## src/rtl/snn_io_pipeline_if.sv

```systemverilog
// Streaming boundary bundle: upstream word handshake, downstream word handshake, flush and occupancy.
interface snn_io_pipeline_if #(
   parameter int DATA_WIDTH = 66,
   parameter int FWD_STAGES = 2
);
   localparam int OCC_W = $clog2(2*FWD_STAGES+1);

   logic                  s_valid_i;
   logic [DATA_WIDTH-1:0] s_data_i;
   logic                  s_ready_o;
   logic                  m_valid_o;
   logic [DATA_WIDTH-1:0] m_data_o;
   logic                  m_ready_i;
   logic                  flush_i;
   logic [OCC_W-1:0]      occupancy_o;

   modport master (
      output s_valid_i, s_data_i, m_ready_i, flush_i,
      input  s_ready_o, m_valid_o, m_data_o, occupancy_o
   );

   modport slave (
      input  s_valid_i, s_data_i, m_ready_i, flush_i,
      output s_ready_o, m_valid_o, m_data_o, occupancy_o
   );
endinterface

```

## src/rtl/snn_io_pipeline.sv

```systemverilog
// Pad-to-core retiming: FWD_STAGES skid slices (word out FWD_STAGES-1 edges after acceptance), plus sideband/status delay lines.
// Backpressure: every slice ready is flop-derived, so a stalled core never creates a combinational path back to the pads.
module snn_io_pipeline #(
   parameter int DATA_WIDTH      = 66,
   parameter int FWD_STAGES      = 2,
   parameter int SIDEBAND_WIDTH  = 2,
   parameter int SIDEBAND_STAGES = 2,
   parameter int STATUS_WIDTH    = 2,
   parameter int STATUS_STAGES   = 1
) (
   input  logic                      clk,
   input  logic                      reset_n,
   snn_io_pipeline_if.slave          str,
   input  logic [SIDEBAND_WIDTH-1:0] sb_i,
   output logic [SIDEBAND_WIDTH-1:0] sb_o,
   input  logic [STATUS_WIDTH-1:0]   st_i,
   output logic [STATUS_WIDTH-1:0]   st_o
);
   localparam int OCC_W = $clog2(2*FWD_STAGES+1);

   if (FWD_STAGES < 1 || FWD_STAGES > 4) begin : g_bad_fwd
      $error("snn_io_pipeline: FWD_STAGES must be 1..4");
   end
   if (SIDEBAND_STAGES < 0 || SIDEBAND_STAGES > 4) begin : g_bad_sb
      $error("snn_io_pipeline: SIDEBAND_STAGES must be 0..4");
   end
   if (STATUS_STAGES < 0 || STATUS_STAGES > 4) begin : g_bad_st
      $error("snn_io_pipeline: STATUS_STAGES must be 0..4");
   end

   typedef enum logic [1:0] {SL_EMPTY, SL_ONE, SL_FULL} slice_st_e;

   slice_st_e             slc_q [FWD_STAGES];
   slice_st_e             slc_d [FWD_STAGES];
   logic                  en_q;
   logic [FWD_STAGES-1:0] main_vld, skid_vld, in_rdy, take_in, take_out;
   logic [FWD_STAGES-1:0] ld_main, ld_skid, ld_from_skid;
   logic [FWD_STAGES:0]   vld_chain, rdy_chain;
   logic [DATA_WIDTH-1:0] dat_chain [FWD_STAGES+1];
   logic [DATA_WIDTH-1:0] main_dat  [FWD_STAGES];
   logic [DATA_WIDTH-1:0] skid_dat  [FWD_STAGES];
   logic [OCC_W-1:0]      occ;

   // Ready stays low until the first edge after reset release.
   always_ff @(posedge clk or negedge reset_n) begin
      if (!reset_n) en_q <= 1'b0;
      else          en_q <= 1'b1;
   end

   // Chain index k is slice k's in-side; index FWD_STAGES is the core side.
   always_comb begin
      vld_chain    = '0;
      rdy_chain    = '0;
      dat_chain    = '{default: '0};
      main_vld     = '0;
      skid_vld     = '0;
      in_rdy       = '0;
      take_in      = '0;
      take_out     = '0;
      occ          = '0;
      vld_chain[0] = str.s_valid_i;
      dat_chain[0] = str.s_data_i;
      rdy_chain[FWD_STAGES] = str.m_ready_i;
      for (int k = 0; k < FWD_STAGES; k++) begin
         main_vld[k]    = (slc_q[k] != SL_EMPTY);
         skid_vld[k]    = (slc_q[k] == SL_FULL);
         in_rdy[k]      = en_q && !skid_vld[k];
         vld_chain[k+1] = main_vld[k];
         rdy_chain[k]   = in_rdy[k];
         dat_chain[k+1] = main_dat[k];
         occ            = occ + OCC_W'(main_vld[k]) + OCC_W'(skid_vld[k]);
      end
      for (int k = 0; k < FWD_STAGES; k++) begin
         take_in[k]  = vld_chain[k] && in_rdy[k];
         take_out[k] = main_vld[k] && rdy_chain[k+1];
      end
   end

   always_ff @(posedge clk or negedge reset_n) begin
      if (!reset_n) begin
         for (int k = 0; k < FWD_STAGES; k++) slc_q[k] <= SL_EMPTY;
      end else begin
         for (int k = 0; k < FWD_STAGES; k++) slc_q[k] <= slc_d[k];
      end
   end

   always_comb begin
      for (int k = 0; k < FWD_STAGES; k++) begin
         slc_d[k] = slc_q[k];
         if (str.flush_i) begin
            slc_d[k] = SL_EMPTY;
         end else begin
            case (slc_q[k])
               SL_EMPTY: if (take_in[k]) slc_d[k] = SL_ONE;
               SL_ONE: begin
                  if (take_in[k] && !take_out[k])      slc_d[k] = SL_FULL;
                  else if (!take_in[k] && take_out[k]) slc_d[k] = SL_EMPTY;
               end
               SL_FULL:  if (take_out[k]) slc_d[k] = SL_ONE;
               default:  slc_d[k] = SL_EMPTY;
            endcase
         end
      end
   end

   always_comb begin
      ld_main      = '0;
      ld_skid      = '0;
      ld_from_skid = '0;
      for (int k = 0; k < FWD_STAGES; k++) begin
         ld_main[k]      = take_in[k] && ((slc_q[k] == SL_EMPTY) ||
                                          (slc_q[k] == SL_ONE && take_out[k]));
         ld_skid[k]      = take_in[k] && (slc_q[k] == SL_ONE) && !take_out[k];
         ld_from_skid[k] = take_out[k] && (slc_q[k] == SL_FULL);
      end
   end

   // Payload registers carry no valid meaning; flush only clears the state above.
   always_ff @(posedge clk or negedge reset_n) begin
      if (!reset_n) begin
         for (int k = 0; k < FWD_STAGES; k++) begin
            main_dat[k] <= '0;
            skid_dat[k] <= '0;
         end
      end else begin
         for (int k = 0; k < FWD_STAGES; k++) begin
            if (ld_main[k])           main_dat[k] <= dat_chain[k];
            else if (ld_from_skid[k]) main_dat[k] <= skid_dat[k];
            if (ld_skid[k])           skid_dat[k] <= dat_chain[k];
         end
      end
   end

   assign str.s_ready_o   = in_rdy[0];
   assign str.m_valid_o   = main_vld[FWD_STAGES-1];
   assign str.m_data_o    = main_dat[FWD_STAGES-1];
   assign str.occupancy_o = occ;

   if (SIDEBAND_STAGES == 0) begin : g_sb_wire
      assign sb_o = sb_i;
   end else begin : g_sb_pipe
      logic [SIDEBAND_WIDTH-1:0] sb_q [SIDEBAND_STAGES];
      always_ff @(posedge clk or negedge reset_n) begin
         if (!reset_n) begin
            for (int k = 0; k < SIDEBAND_STAGES; k++) sb_q[k] <= '0;
         end else begin
            sb_q[0] <= sb_i;
            for (int k = 1; k < SIDEBAND_STAGES; k++) sb_q[k] <= sb_q[k-1];
         end
      end
      assign sb_o = sb_q[SIDEBAND_STAGES-1];
   end

   if (STATUS_STAGES == 0) begin : g_st_wire
      assign st_o = st_i;
   end else begin : g_st_pipe
      logic [STATUS_WIDTH-1:0] stat_q [STATUS_STAGES];
      always_ff @(posedge clk or negedge reset_n) begin
         if (!reset_n) begin
            for (int k = 0; k < STATUS_STAGES; k++) stat_q[k] <= '0;
         end else begin
            stat_q[0] <= st_i;
            for (int k = 1; k < STATUS_STAGES; k++) stat_q[k] <= stat_q[k-1];
         end
      end
      assign st_o = stat_q[STATUS_STAGES-1];
   end
endmodule
```

## src/flat_wrapper.sv

```systemverilog
// flat-port wrapper written by rule: the top's interface ports become plain ports
module snn_io_pipeline_flat 
#(
   parameter int DATA_WIDTH      = 66,
   parameter int FWD_STAGES      = 2,
   parameter int SIDEBAND_WIDTH  = 2,
   parameter int SIDEBAND_STAGES = 2,
   parameter int STATUS_WIDTH    = 2,
   parameter int STATUS_STAGES   = 1
)
  (clk, reset_n, sb_i, sb_o, st_i, st_o, str_s_valid_i, str_s_data_i, str_m_ready_i, str_flush_i, str_s_ready_o, str_m_valid_o, str_m_data_o, str_occupancy_o);
  snn_io_pipeline_if #(.DATA_WIDTH(DATA_WIDTH), .FWD_STAGES(FWD_STAGES)) str_i ();
  input  logic clk;
  input  logic reset_n;
  input  logic [SIDEBAND_WIDTH-1:0] sb_i;
  output logic [SIDEBAND_WIDTH-1:0] sb_o;
  input  logic [STATUS_WIDTH-1:0] st_i;
  output logic [STATUS_WIDTH-1:0] st_o;
  input wire logic [$bits(str_i.s_valid_i)-1:0] str_s_valid_i;
  input wire logic [$bits(str_i.s_data_i)-1:0] str_s_data_i;
  input wire logic [$bits(str_i.m_ready_i)-1:0] str_m_ready_i;
  input wire logic [$bits(str_i.flush_i)-1:0] str_flush_i;
  output wire logic [$bits(str_i.s_ready_o)-1:0] str_s_ready_o;
  output wire logic [$bits(str_i.m_valid_o)-1:0] str_m_valid_o;
  output wire logic [$bits(str_i.m_data_o)-1:0] str_m_data_o;
  output wire logic [$bits(str_i.occupancy_o)-1:0] str_occupancy_o;
  assign str_i.s_valid_i = str_s_valid_i;
  assign str_i.s_data_i = str_s_data_i;
  assign str_i.m_ready_i = str_m_ready_i;
  assign str_i.flush_i = str_flush_i;
  assign str_s_ready_o = str_i.s_ready_o;
  assign str_m_valid_o = str_i.m_valid_o;
  assign str_m_data_o = str_i.m_data_o;
  assign str_occupancy_o = str_i.occupancy_o;
  snn_io_pipeline #(.DATA_WIDTH(DATA_WIDTH), .FWD_STAGES(FWD_STAGES), .SIDEBAND_WIDTH(SIDEBAND_WIDTH), .SIDEBAND_STAGES(SIDEBAND_STAGES), .STATUS_WIDTH(STATUS_WIDTH), .STATUS_STAGES(STATUS_STAGES)) u_core (.clk(clk), .reset_n(reset_n), .str(str_i), .sb_i(sb_i), .sb_o(sb_o), .st_i(st_i), .st_o(st_o));
endmodule
```

## config.mk

```make
export PLATFORM = ihp-sg13g2
export DESIGN_NAME = snn_io_pipeline_flat
export DESIGN_NICKNAME = d
export VERILOG_FILES = /design/src/rtl/snn_io_pipeline_if.sv /design/src/rtl/snn_io_pipeline.sv /design/src/flat_wrapper.sv
export SDC_FILE = /design/constraint.sdc
export NUM_CORES = 1
export LEC_CHECK = 0
export ABC_CLOCK_PERIOD_IN_PS = 2300
export BUFFER_PORTS_ARGS = -buffer_cell sg13g2_buf_2
export CAP_MARGIN = 10
export CORE_ASPECT_RATIO = 0.5
export CORE_MARGIN = 20
export CORE_UTILIZATION = 50
export CTS_CLUSTER_SIZE = 5
export DETAILED_ROUTE_END_ITERATION = 6
export GPL_TIMING_DRIVEN = 0
export PLACE_DENSITY = 0.79
export SKIP_LAST_GASP = 1
export SYNTH_ARGS = -nofsm -noshare
export SYNTH_HDL_FRONTEND = slang
export SYNTH_SLANG_ARGS = --single-unit
```

## constraint.sdc

```tcl
create_clock -name clk -period 2.3 [get_ports clk]
set_input_delay 0.345 -clock clk [delete_from_list [all_inputs] [get_ports clk]]
set_output_delay 0.345 -clock clk [all_outputs]
set_load 0.02 [all_outputs]
```

==> results.yml, run 1 <==
clocking:
  root_buffer: "buf_16"
  clk_path_buf_depth: 3
  cts_tree: "built"
  cts_buffers: 64
  path_clk_slew_ns: 0.02
  cts_setup_buffers: 0
  cts-resized-gates: 0
  cts_hold_buf: 0
  clock-sinks: 275
  clk_latency_ns: 0.27
  htree_levels: 3
sta:
  skew_ns: 0.007805
  fin_crit_ns: 2.034
  setup_viol: 0
  slew_violations: 0
  drv_fanout: 0
  worst_slew_pin_slew_ns: 0.5361
  post-route-period-util: 0.8844
  max_freq_mhz: 491.6
  slew_headroom: 0.7862
  rsz0062_at_grt: "no"
  finalSetupTns_ns: 0
  hold_viol: 0
power_and_ir_drop:
  power_frac_clock: 0.404
  p_int_w: 0.01174
  ir_drop_mv: 8.625
  switching_share: 0.1732
  p_leak_nw: 1160
  power_frac_seq: 0.518
  p_comb_frac: 0.079
  p_switching_w: 0.002459
  power_density_nw_per_um2: 537.3
place:
  gp_congestion: 0.4928
  dpl.cell_count: 1249
  dp_hpwl_um: 30580
  portBuffers: 149
cells_and_area:
  antenna_cells: 0
  nets: 1390
  area_delta_synth_final_pct: 23.99
  stdcell_count: 1314
  fin_util: 0.6475
  drive_above_1_share: 0.2100
logic_synthesis:
  avgSynthCellArea_sq_um: 21.58
  synthesis.area_sq_um: 21320
  synthCells: 988
  ys_types: 29
  synth-seq-cells: 275
  syn-num-nets: 1063
  ys_warn_count: 1
  ys_seq_area_frac: 0.6321
worst_setup_path:
  cp_slowest_cell: "buf_1"
  crit_path_end_kind: "flip-flop"
  cp_data_required_time_ns: 2.44
  crit_chain: "buf_2, o21ai_1, nor2_1, and2_1, buf_4, buf_16, buf_1, buf_16, buf_1, mux2_1"
  path_class: "reg -> reg"
  cp.arrival_ns: 2.18
  cp_max_fo: 8
  critPathMaxStageDelay_ns: 0.42
  start_kind: "flip-flop"
detailed_routing:
  drt-total-wl_um: 41780
  viasPerCell: 6.619
  num_vias: 8697
  metal4WireLength_um: 1457
  drc: 0
  detail_route.wl_per_cell_um: 31.80
  drtAntennaViolNets: 0
  metal2_length_um: 24350
  drt_iter0_drc: 496
  wl_metal3_um: 15920
  drtPass1Iterations: 4
grt:
  overflow: 0
  grt_max_degree: 9
  grt_pass1_vias: 8938
  grt_pass1_wl_um: 64130
  gr-usage-all-layers: 0.08735
  antenna_found_initial: 0
floorplan:
  die_w_um: 332.0
  n_tap_cell: 0
  fp-row-count: 37
  start_util: 0.5223
  core_area_sq_um: 40820
  dieArea_sq_um: 61760
  die_y_um: 186.0
  io_pins: 150
worst_hold_path:
  min_path_type: "in -> reg"
run_status:
  status: "finished clean"
run:
  maxCapViolCount: 0
==> metal layers <==
metal   track usage  up-vias  share of wire
Metal2       0.2440     4156           0.58
Metal1            -     4296              -
Metal4    0.0007837        4          0.035
Metal3       0.1203      241           0.38
Metal5            0        -         0.0012
==> power by group through the flow <==
stage / Combinational [W] / Clock (W) / Sequential [W]
4_1_cts: 0.00113 / 0.00574 / 0.00735
3_3_place_gp: 0.00105 / 0 / 0.00743
2_1_floorplan: 0.000625 / 0 / 0.00733
6_report: 0.00112 / 0.00573 / 0.00735
5_1_grt: 0.00122 / 0.00593 / 0.00739
3_5_place_dp: 0.00111 / 0 / 0.00739
==> flip-flops by register name, indices dropped and copies added (netlist names) <==
name / flops
u_core.skid_dat: 132
u_core.dat_chain: 66
u_core.str.m_data_o: 66
u_core.slc_q: 4
u_core.g_sb_pipe.sb_q: 2
u_core.sb_o: 2
u_core.st_o: 2
u_core.en_q: 1
==> cell usage after synthesis, drive strengths merged <==
master / count / area (sq um)
nor3: 4 / 50.80
dfrbpq: 275 / 13470
a21o: 1 / 12.70
inv: 68 / 370.1
o21ai: 68 / 616.9
nand4: 1 / 10.89
nand3b: 1 / 12.70
a22oi: 132 / 1432
mux2: 133 / 2413
xor2: 1 / 14.52
tiehi: 1 / 7.258
xnor2: 2 / 29.03
buf: 142 / 1549
nor2: 9 / 65.32
nand3: 67 / 607.8
or2: 2 / 18.14
and2: 3 / 27.22
nand2b: 3 / 32.66
nor2b: 2 / 21.77
nand2: 66 / 479.0
a21oi: 7 / 68.95
==> final cells by class <==
type / instances / area [sq um]
repair buffers: 261 / 2165
inverters: 68 / 370.1
fillers: 1714 / 14390
multi-input cells: 502 / 5919
tie cells: 1 / 7.258
plain buffers: 142 / 1550
clock buffers: 65 / 2948
flip-flops and latches: 275 / 13470
==> through the flow <==
stage,total power (W),hold slack [ns],area [sq um],setup WS [ns]
2_1_floorplan,0.007951,0.1836,21320,1.175
3_3_place_gp,0.008477,0.1839,22670,-1.434
3_5_place_dp,0.008496,0.1842,23480,0.2689
4_1_cts,0.01423,0.1113,26430,0.2691
5_1_grt,0.01455,0.1091,26430,0.1539
6_report,0.01420,0.1624,26430,0.2659
==> kinds of logic (layout without fill, tap and decap cells) <==
family	after synthesis	in the layout	synth area share
multiplexers	133	133	0.1132
buffers and inverters	210	536	0.09007
AND/OR/NAND/NOR	158	158	0.06223
flip-flops	275	275	0.6321
other	1	1	0.0003405
AO/OA/AOI/OAI	208	208	0.09997
XOR/XNOR	3	3	0.002043
==> critical path, delay by kind of cell (launching register included) <==
kind,cells,cell delay (ns)
AO/OA/AOI/OAI,1,0.15
flip-flops,1,0.16
AND/OR/NAND/NOR,2,0.24
multiplexers,1,0.22
buffers and inverters,6,1.12
==> worst paths after layout <==
kind / from / endpoint / slack [ns] / cells past startpoint
max: u_core.en_q / u_core.skid_dat[32] / 0.27 / 10
min: sb_i[1] / u_core.g_sb_pipe.sb_q[3] / 0.16 / 1
max reg2reg: u_core.en_q / u_core.skid_dat[32] / 0.27 / 10
min reg2reg: u_core.g_sb_pipe.sb_q[2] / u_core.sb_o[0] / 0.19 / 0
max in group asynchronous: reset_n / u_core.skid_dat[66] / 0.85 / 6
min in group asynchronous: reset_n / u_core.slc_q[1] / 0.63 / 3
==> cells in the final DEF, fill, tap and decap left out, drive strengths merged <==
cell and count:
nor2b 2, dfrbpq 275, nand4 1, xnor2 2, or2 2, nor3 4
buf 468, a21o 1, a21oi 7, nor2 9, and2 3, tiehi 1
nand2b 3, mux2 133, xor2 1, inv 68, o21ai 68, nand3 67
nand2 66, nand3b 1, a22oi 132
No activity file was read; power rests on OpenSTA's default activity.
==> inputs of run 2 (changes only) <==
PLACE_DENSITY = unset   (was 0.79)
PLACE_DENSITY_LB_ADDON = 0.3   (was unset)
==> run 2 against run 1 <==
Net effect:
- sequential cell count unchanged
- non-clock buffer count unchanged
- via count shrank 4.9%
- cell area unchanged
- first-iteration DRC count is 31% lower
- utilization stayed put
- critical path depth stayed put
- critical path type unchanged
- critical endpoint is now u_core.skid_dat[61]
==> results.yml, run 2 (same netlist as run 1, synthesis figures left out) <==
run_status:
  status: "finished clean"
sta:
  drv_fanout: 0
  rsz0062_at_grt: "no"
  fin_crit_ns: 2.048
  skew_ns: 0.006440
  fin_hold_ws_ns: 0.1688
  setup_viol: 0
  hold_viol: 0
  max_freq_mhz: 488.3
  slew_violations: 0
  slew_headroom: 0.7876
  post-route-period-util: 0.8904
  worst_slew_pin_slew_ns: 0.5325
detailed_routing:
  drtAntennaViolNets: 0
  wl_metal3_um: 16890
  drt_iter0_drc: 341
  num_vias: 8274
  drt-total-wl_um: 40200
  metal4WireLength_um: 531
  viasPerCell: 6.297
  drc: 0
  metal2_length_um: 22780
  detail_route.wl_per_cell_um: 30.59
  drtPass1Iterations: 4
power_and_ir_drop:
  ir_drop_mv: 11.62
  p_leak_nw: 1136
  power_density_nw_per_um2: 535.8
  power_w: 0.01416
run:
  maxCapViolCount: 0
floorplan:
  die_y_um: 186.0
  io_pins: 150
  core_area_sq_um: 40820
  die_w_um: 332.0
  fp-row-count: 37
  n_tap_cell: 0
  dieArea_sq_um: 61760
  start_util: 0.5223
cells_and_area:
  drive_above_1_share: 0.2100
  fill_cells: 1817
  regMostFlops: "u_core.skid_dat"
  final_cell_mix: "275 x dfrbpq_1, 197 x buf_1, 178 x buf_2, 133 x mux2_1, 132 x a22oi_1"
  final_common_cell: "dfrbpq_1"
  largest_reg_flops: 132
  area_delta_synth_final_pct: 23.99
  final_cell_area_sq_um: 26430
  nets: 1390
  antenna_cells: 0
clocking:
  clk_latency_ns: 0.27
  clock-sinks: 275
  cts_buffers: 64
  htree_levels: 3
  cts_setup_buffers: 0
  cts-resized-gates: 0
  clk_path_buf_depth: 3
  root_buffer: "buf_16"
  cts_hold_buf: 0
  path_clk_slew_ns: 0.02
  cts_tree: "built"
worst_hold_path:
  whs_path_depth: 1
  min_path_type: "in -> reg"
  hold_path_end: "u_core.st_o[0]"
  min_from: "st_i[0]"
worst_setup_path:
  start_kind: "flip-flop"
  crit_path_end_kind: "flip-flop"
  cp.arrival_ns: 2.19
  reg2reg_setup_slack_ns: 0.25
  path_class: "reg -> reg"
  rr_endpoint: "u_core.skid_dat[61]"
  r2r_start: "u_core.en_q"
  cp_max_fo: 8
  cp_data_required_time_ns: 2.45
  reg2regPathDepth: 10
grt:
  overflow: 0
  grt_max_degree: 9
  grt_pass1_wl_um: 62380
  gr-usage-all-layers: 0.08499
  grt_pass1_vias: 9070
  antenna_found_initial: 0
place:
  portBuffers: 149
  dpl-instance-area_sq_um: 23480
  dp_hpwl_um: 30270
  gp_congestion: 0.5142
-- run 2: cell counts in the layout (fill, tap and decap cells not counted) --
Identical to the previous run, type by type.
-- run 2: power breakdown --
group          switching, W  internal (W)
Clock               0.00163       0.00409
Combinational      0.000603      0.000489
Sequential         0.000186       0.00716
Total               0.00242        0.0117
-- run 2: how the worst max path moves through the flow --
stage / end / from / cells past startpoint
6_report: u_core.skid_dat[61] / u_core.en_q / 10
5_1_grt: u_core.skid_dat[1] / u_core.en_q / 10
4_1_cts: u_core.skid_dat[1] / u_core.slc_q[2] / 10
3_5_place_dp: u_core.skid_dat[61] / str_m_ready_i / 9
3_3_place_gp: u_core.st_o[0] / reset_n / 1
2_1_floorplan: u_core.skid_dat[102] / str_s_valid_i / 6
-- run 2: per-layer routing --
metal	vias up	GRT usage	share of wire
Metal1	4279	-	-
Metal2	3900	0.2201	0.57
Metal3	95	0.1299	0.42
Metal4	0	0.001069	0.013
Metal5	-	0	0
-- run 2: area by class of cell --
type / instances / area, sq um / share of cell area
buffer: 142 / 1550 / 0.05863
clock buffer: 65 / 2948 / 0.1116
inverter: 68 / 370.1 / 0.01400
multi-input combinational: 502 / 5919 / 0.2239
sequential: 275 / 13470 / 0.5097
tie: 1 / 7.258 / 0.0002746
timing repair buffer: 261 / 2165 / 0.08190
-- run 2: stage by stage --
step           worst slack, ns  setup TNS (ns)  utilization  instances
5_1_grt                 0.1273               0       0.6475       1314
3_3_place_gp            -1.545         -388.06       0.5554       1137
6_report                0.2521               0       0.6475       1314
2_1_floorplan            1.175               0            -        988
3_5_place_dp            0.2340               0       0.5753       1249
4_1_cts                 0.2376               0       0.6475       1314
-- run 2: worst max-delay path, stage by stage (launching register included) --
cell	delay, ns
dfrbpq_1	0.16
buf_2	0.10
o21ai_1	0.14
nor2_1	0.12
and2_1	0.12
buf_4	0.11
buf_16	0.08
buf_1	0.41
buf_16	0.19
buf_1	0.25
mux2_1	0.23
==> inputs of run 3 (changes only) <==
CORE_MARGIN = unset   (was 20)
==> run 3 against run 2 <==
Net effect:
- register-to-register slack better by 0.04 ns
- combinational power hardly changed
- global-route usage is 0.14 points higher
- wire length is 1.6% lower
- sequential power hardly changed
- final cell count hardly changed
- total power hardly changed
- highest routed layer unchanged
==> results.yml, run 3 (same netlist as run 1, synthesis figures left out) <==
sta:
  hold_viol: 0
  skew_ns: 0.005991
  rsz0062_at_grt: "no"
  fin_crit_ns: 2.006
  slew_violations: 0
  post-route-period-util: 0.8722
  setup_viol: 0
  slew_headroom: 0.7978
  max_freq_mhz: 498.5
  worst_slew_pin_slew_ns: 0.5069
  drv_fanout: 0
floorplan:
  n_tap_cell: 0
  die_w_um: 327.0
  core_area_sq_um: 41850
  die_y_um: 181.0
  io_pins: 150
  dieArea_sq_um: 59190
  start_util: 0.5094
  fp-row-count: 38
place:
  gp_congestion: 0.4541
  portBuffers: 149
  dp_hpwl_um: 29690
  dpl-instance-area_sq_um: 23470
power_and_ir_drop:
  p_leak_nw: 1195
  ir_drop_mv: 7.168
  power_w: 0.01416
  power_density_nw_per_um2: 535.7
cells_and_area:
  fill_cells: 1910
  antenna_cells: 0
  largest_reg_flops: 132
  drive_above_1_share: 0.2102
  final_cell_mix: "275 x dfrbpq_1, 196 x buf_1, 178 x buf_2, 133 x mux2_1, 132 x a22oi_1"
  final_common_cell: "dfrbpq_1"
  nets: 1389
  regMostFlops: "u_core.skid_dat"
  final_cell_area_sq_um: 26420
  area_delta_synth_final_pct: 23.95
clocking:
  clk_latency_ns: 0.27
  cts_setup_buffers: 0
  cts_buffers: 64
  cts_tree: "built"
  clock-sinks: 275
  clk_path_buf_depth: 3
  cts-resized-gates: 0
  htree_levels: 3
  path_clk_slew_ns: 0.02
  cts_hold_buf: 0
  root_buffer: "buf_16"
detailed_routing:
  detail_route.wl_per_cell_um: 30.14
  viasPerCell: 6.363
  drtAntennaViolNets: 0
  drt-total-wl_um: 39570
  wl_metal3_um: 15610
  drt_iter0_drc: 372
  metal4WireLength_um: 972
  num_vias: 8354
  metal2_length_um: 22990
  drc: 0
  highest_layer: "Metal4"
  drtPass1Iterations: 5
worst_setup_path:
  crit_buf_inv: 6
  start_kind: "flip-flop"
  crit_path_end_kind: "flip-flop"
  r2r_start: "u_core.en_q"
  path_class: "reg -> reg"
  cp.arrival_ns: 2.15
  reg2reg_setup_slack_ns: 0.29
  cp_data_required_time_ns: 2.45
  cp_slowest_cell: "buf_1"
  critPathMaxStageDelay_ns: 0.39
  cp_max_fo: 8
  reg2regPathDepth: 10
  cp-endpoint: "u_core.skid_dat[38]"
  crit_chain: "buf_2, o21ai_1, nor2_1, and2_1, buf_4, buf_16, buf_1, buf_16, buf_1, mux2_1"
  timing.critical_path.from: "u_core.en_q"
  rr_endpoint: "u_core.skid_dat[38]"
  crit_cells: 10
  cp_top_family: "buffers and inverters"
run:
  maxCapViolCount: 0
grt:
  gr-usage-all-layers: 0.08635
  grt_pass1_wl_um: 61500
  antenna_found_initial: 0
  grt_pass1_vias: 8936
  grt_max_degree: 9
  overflow: 0
run_status:
  status: "finished clean"
worst_hold_path:
  min_path_type: "in -> reg"
-- run 3: where the power goes --
group	switching, W	internal, W	total [W]
logic	0.000604	0.000489	0.00109
registers	0.000187	0.00716	0.00735
clock network	0.00162	0.00409	0.00572
-- run 3: worst min-delay path by stage --
stage / startpoint / cells after the start / end / slack [ns]
final: st_i[0] / 1 / u_core.st_o[0] / 0.17
after floorplan: u_core.g_sb_pipe.sb_q[2] / 0 / u_core.sb_o[0] / 0.18
after global placement: u_core.g_sb_pipe.sb_q[3] / 0 / u_core.sb_o[1] / 0.18
after detailed placement: u_core.g_sb_pipe.sb_q[3] / 0 / u_core.sb_o[1] / 0.19
after CTS: sb_i[1] / 1 / u_core.g_sb_pipe.sb_q[3] / 0.13
after global routing: sb_i[1] / 1 / u_core.g_sb_pipe.sb_q[3] / 0.13
-- run 3: final cells by class --
class | instances | area [sq um] | share of cell area
Timing Repair Buffer | 260 | 2157 | 0.08165
Tie cell | 1 | 7.258 | 0.0002747
Multi-Input combinational cell | 502 | 5919 | 0.2240
Clock buffer | 65 | 2948 | 0.1116
Buffer | 142 | 1550 | 0.05864
Inverter | 68 | 370.1 | 0.01401
Sequential cell | 275 | 13470 | 0.5099
-- run 3: through the flow --
stage	utilization	setup slack (ns)	hold slack, ns	std cells	setup TNS (ns)
2_1_floorplan	-	1.175	0.1836	988	0
3_3_place_gp	0.5417	-1.571	0.1842	1137	-390.77
3_5_place_dp	0.5609	0.2310	0.1855	1248	0
4_1_cts	0.6314	0.2629	0.1329	1313	0
5_1_grt	0.6314	0.1120	0.1262	1313	0
6_report	0.6314	0.2939	0.1667	1313	0
-- run 3: worst reg2reg max path: stages (launching register included) --
cell      delay (ns)
dfrbpq_1        0.16
buf_2           0.11
o21ai_1         0.16
nor2_1          0.11
and2_1          0.11
buf_4           0.10
buf_16          0.07
buf_1           0.39
buf_16          0.19
buf_1           0.24
mux2_1          0.22
-- run 3: layer usage --
layer,track usage,vias up
Metal4,0.0002887,0
Metal3,0.1256,152
Metal5,0,-
Metal2,0.2304,3918
Metal1,-,4284
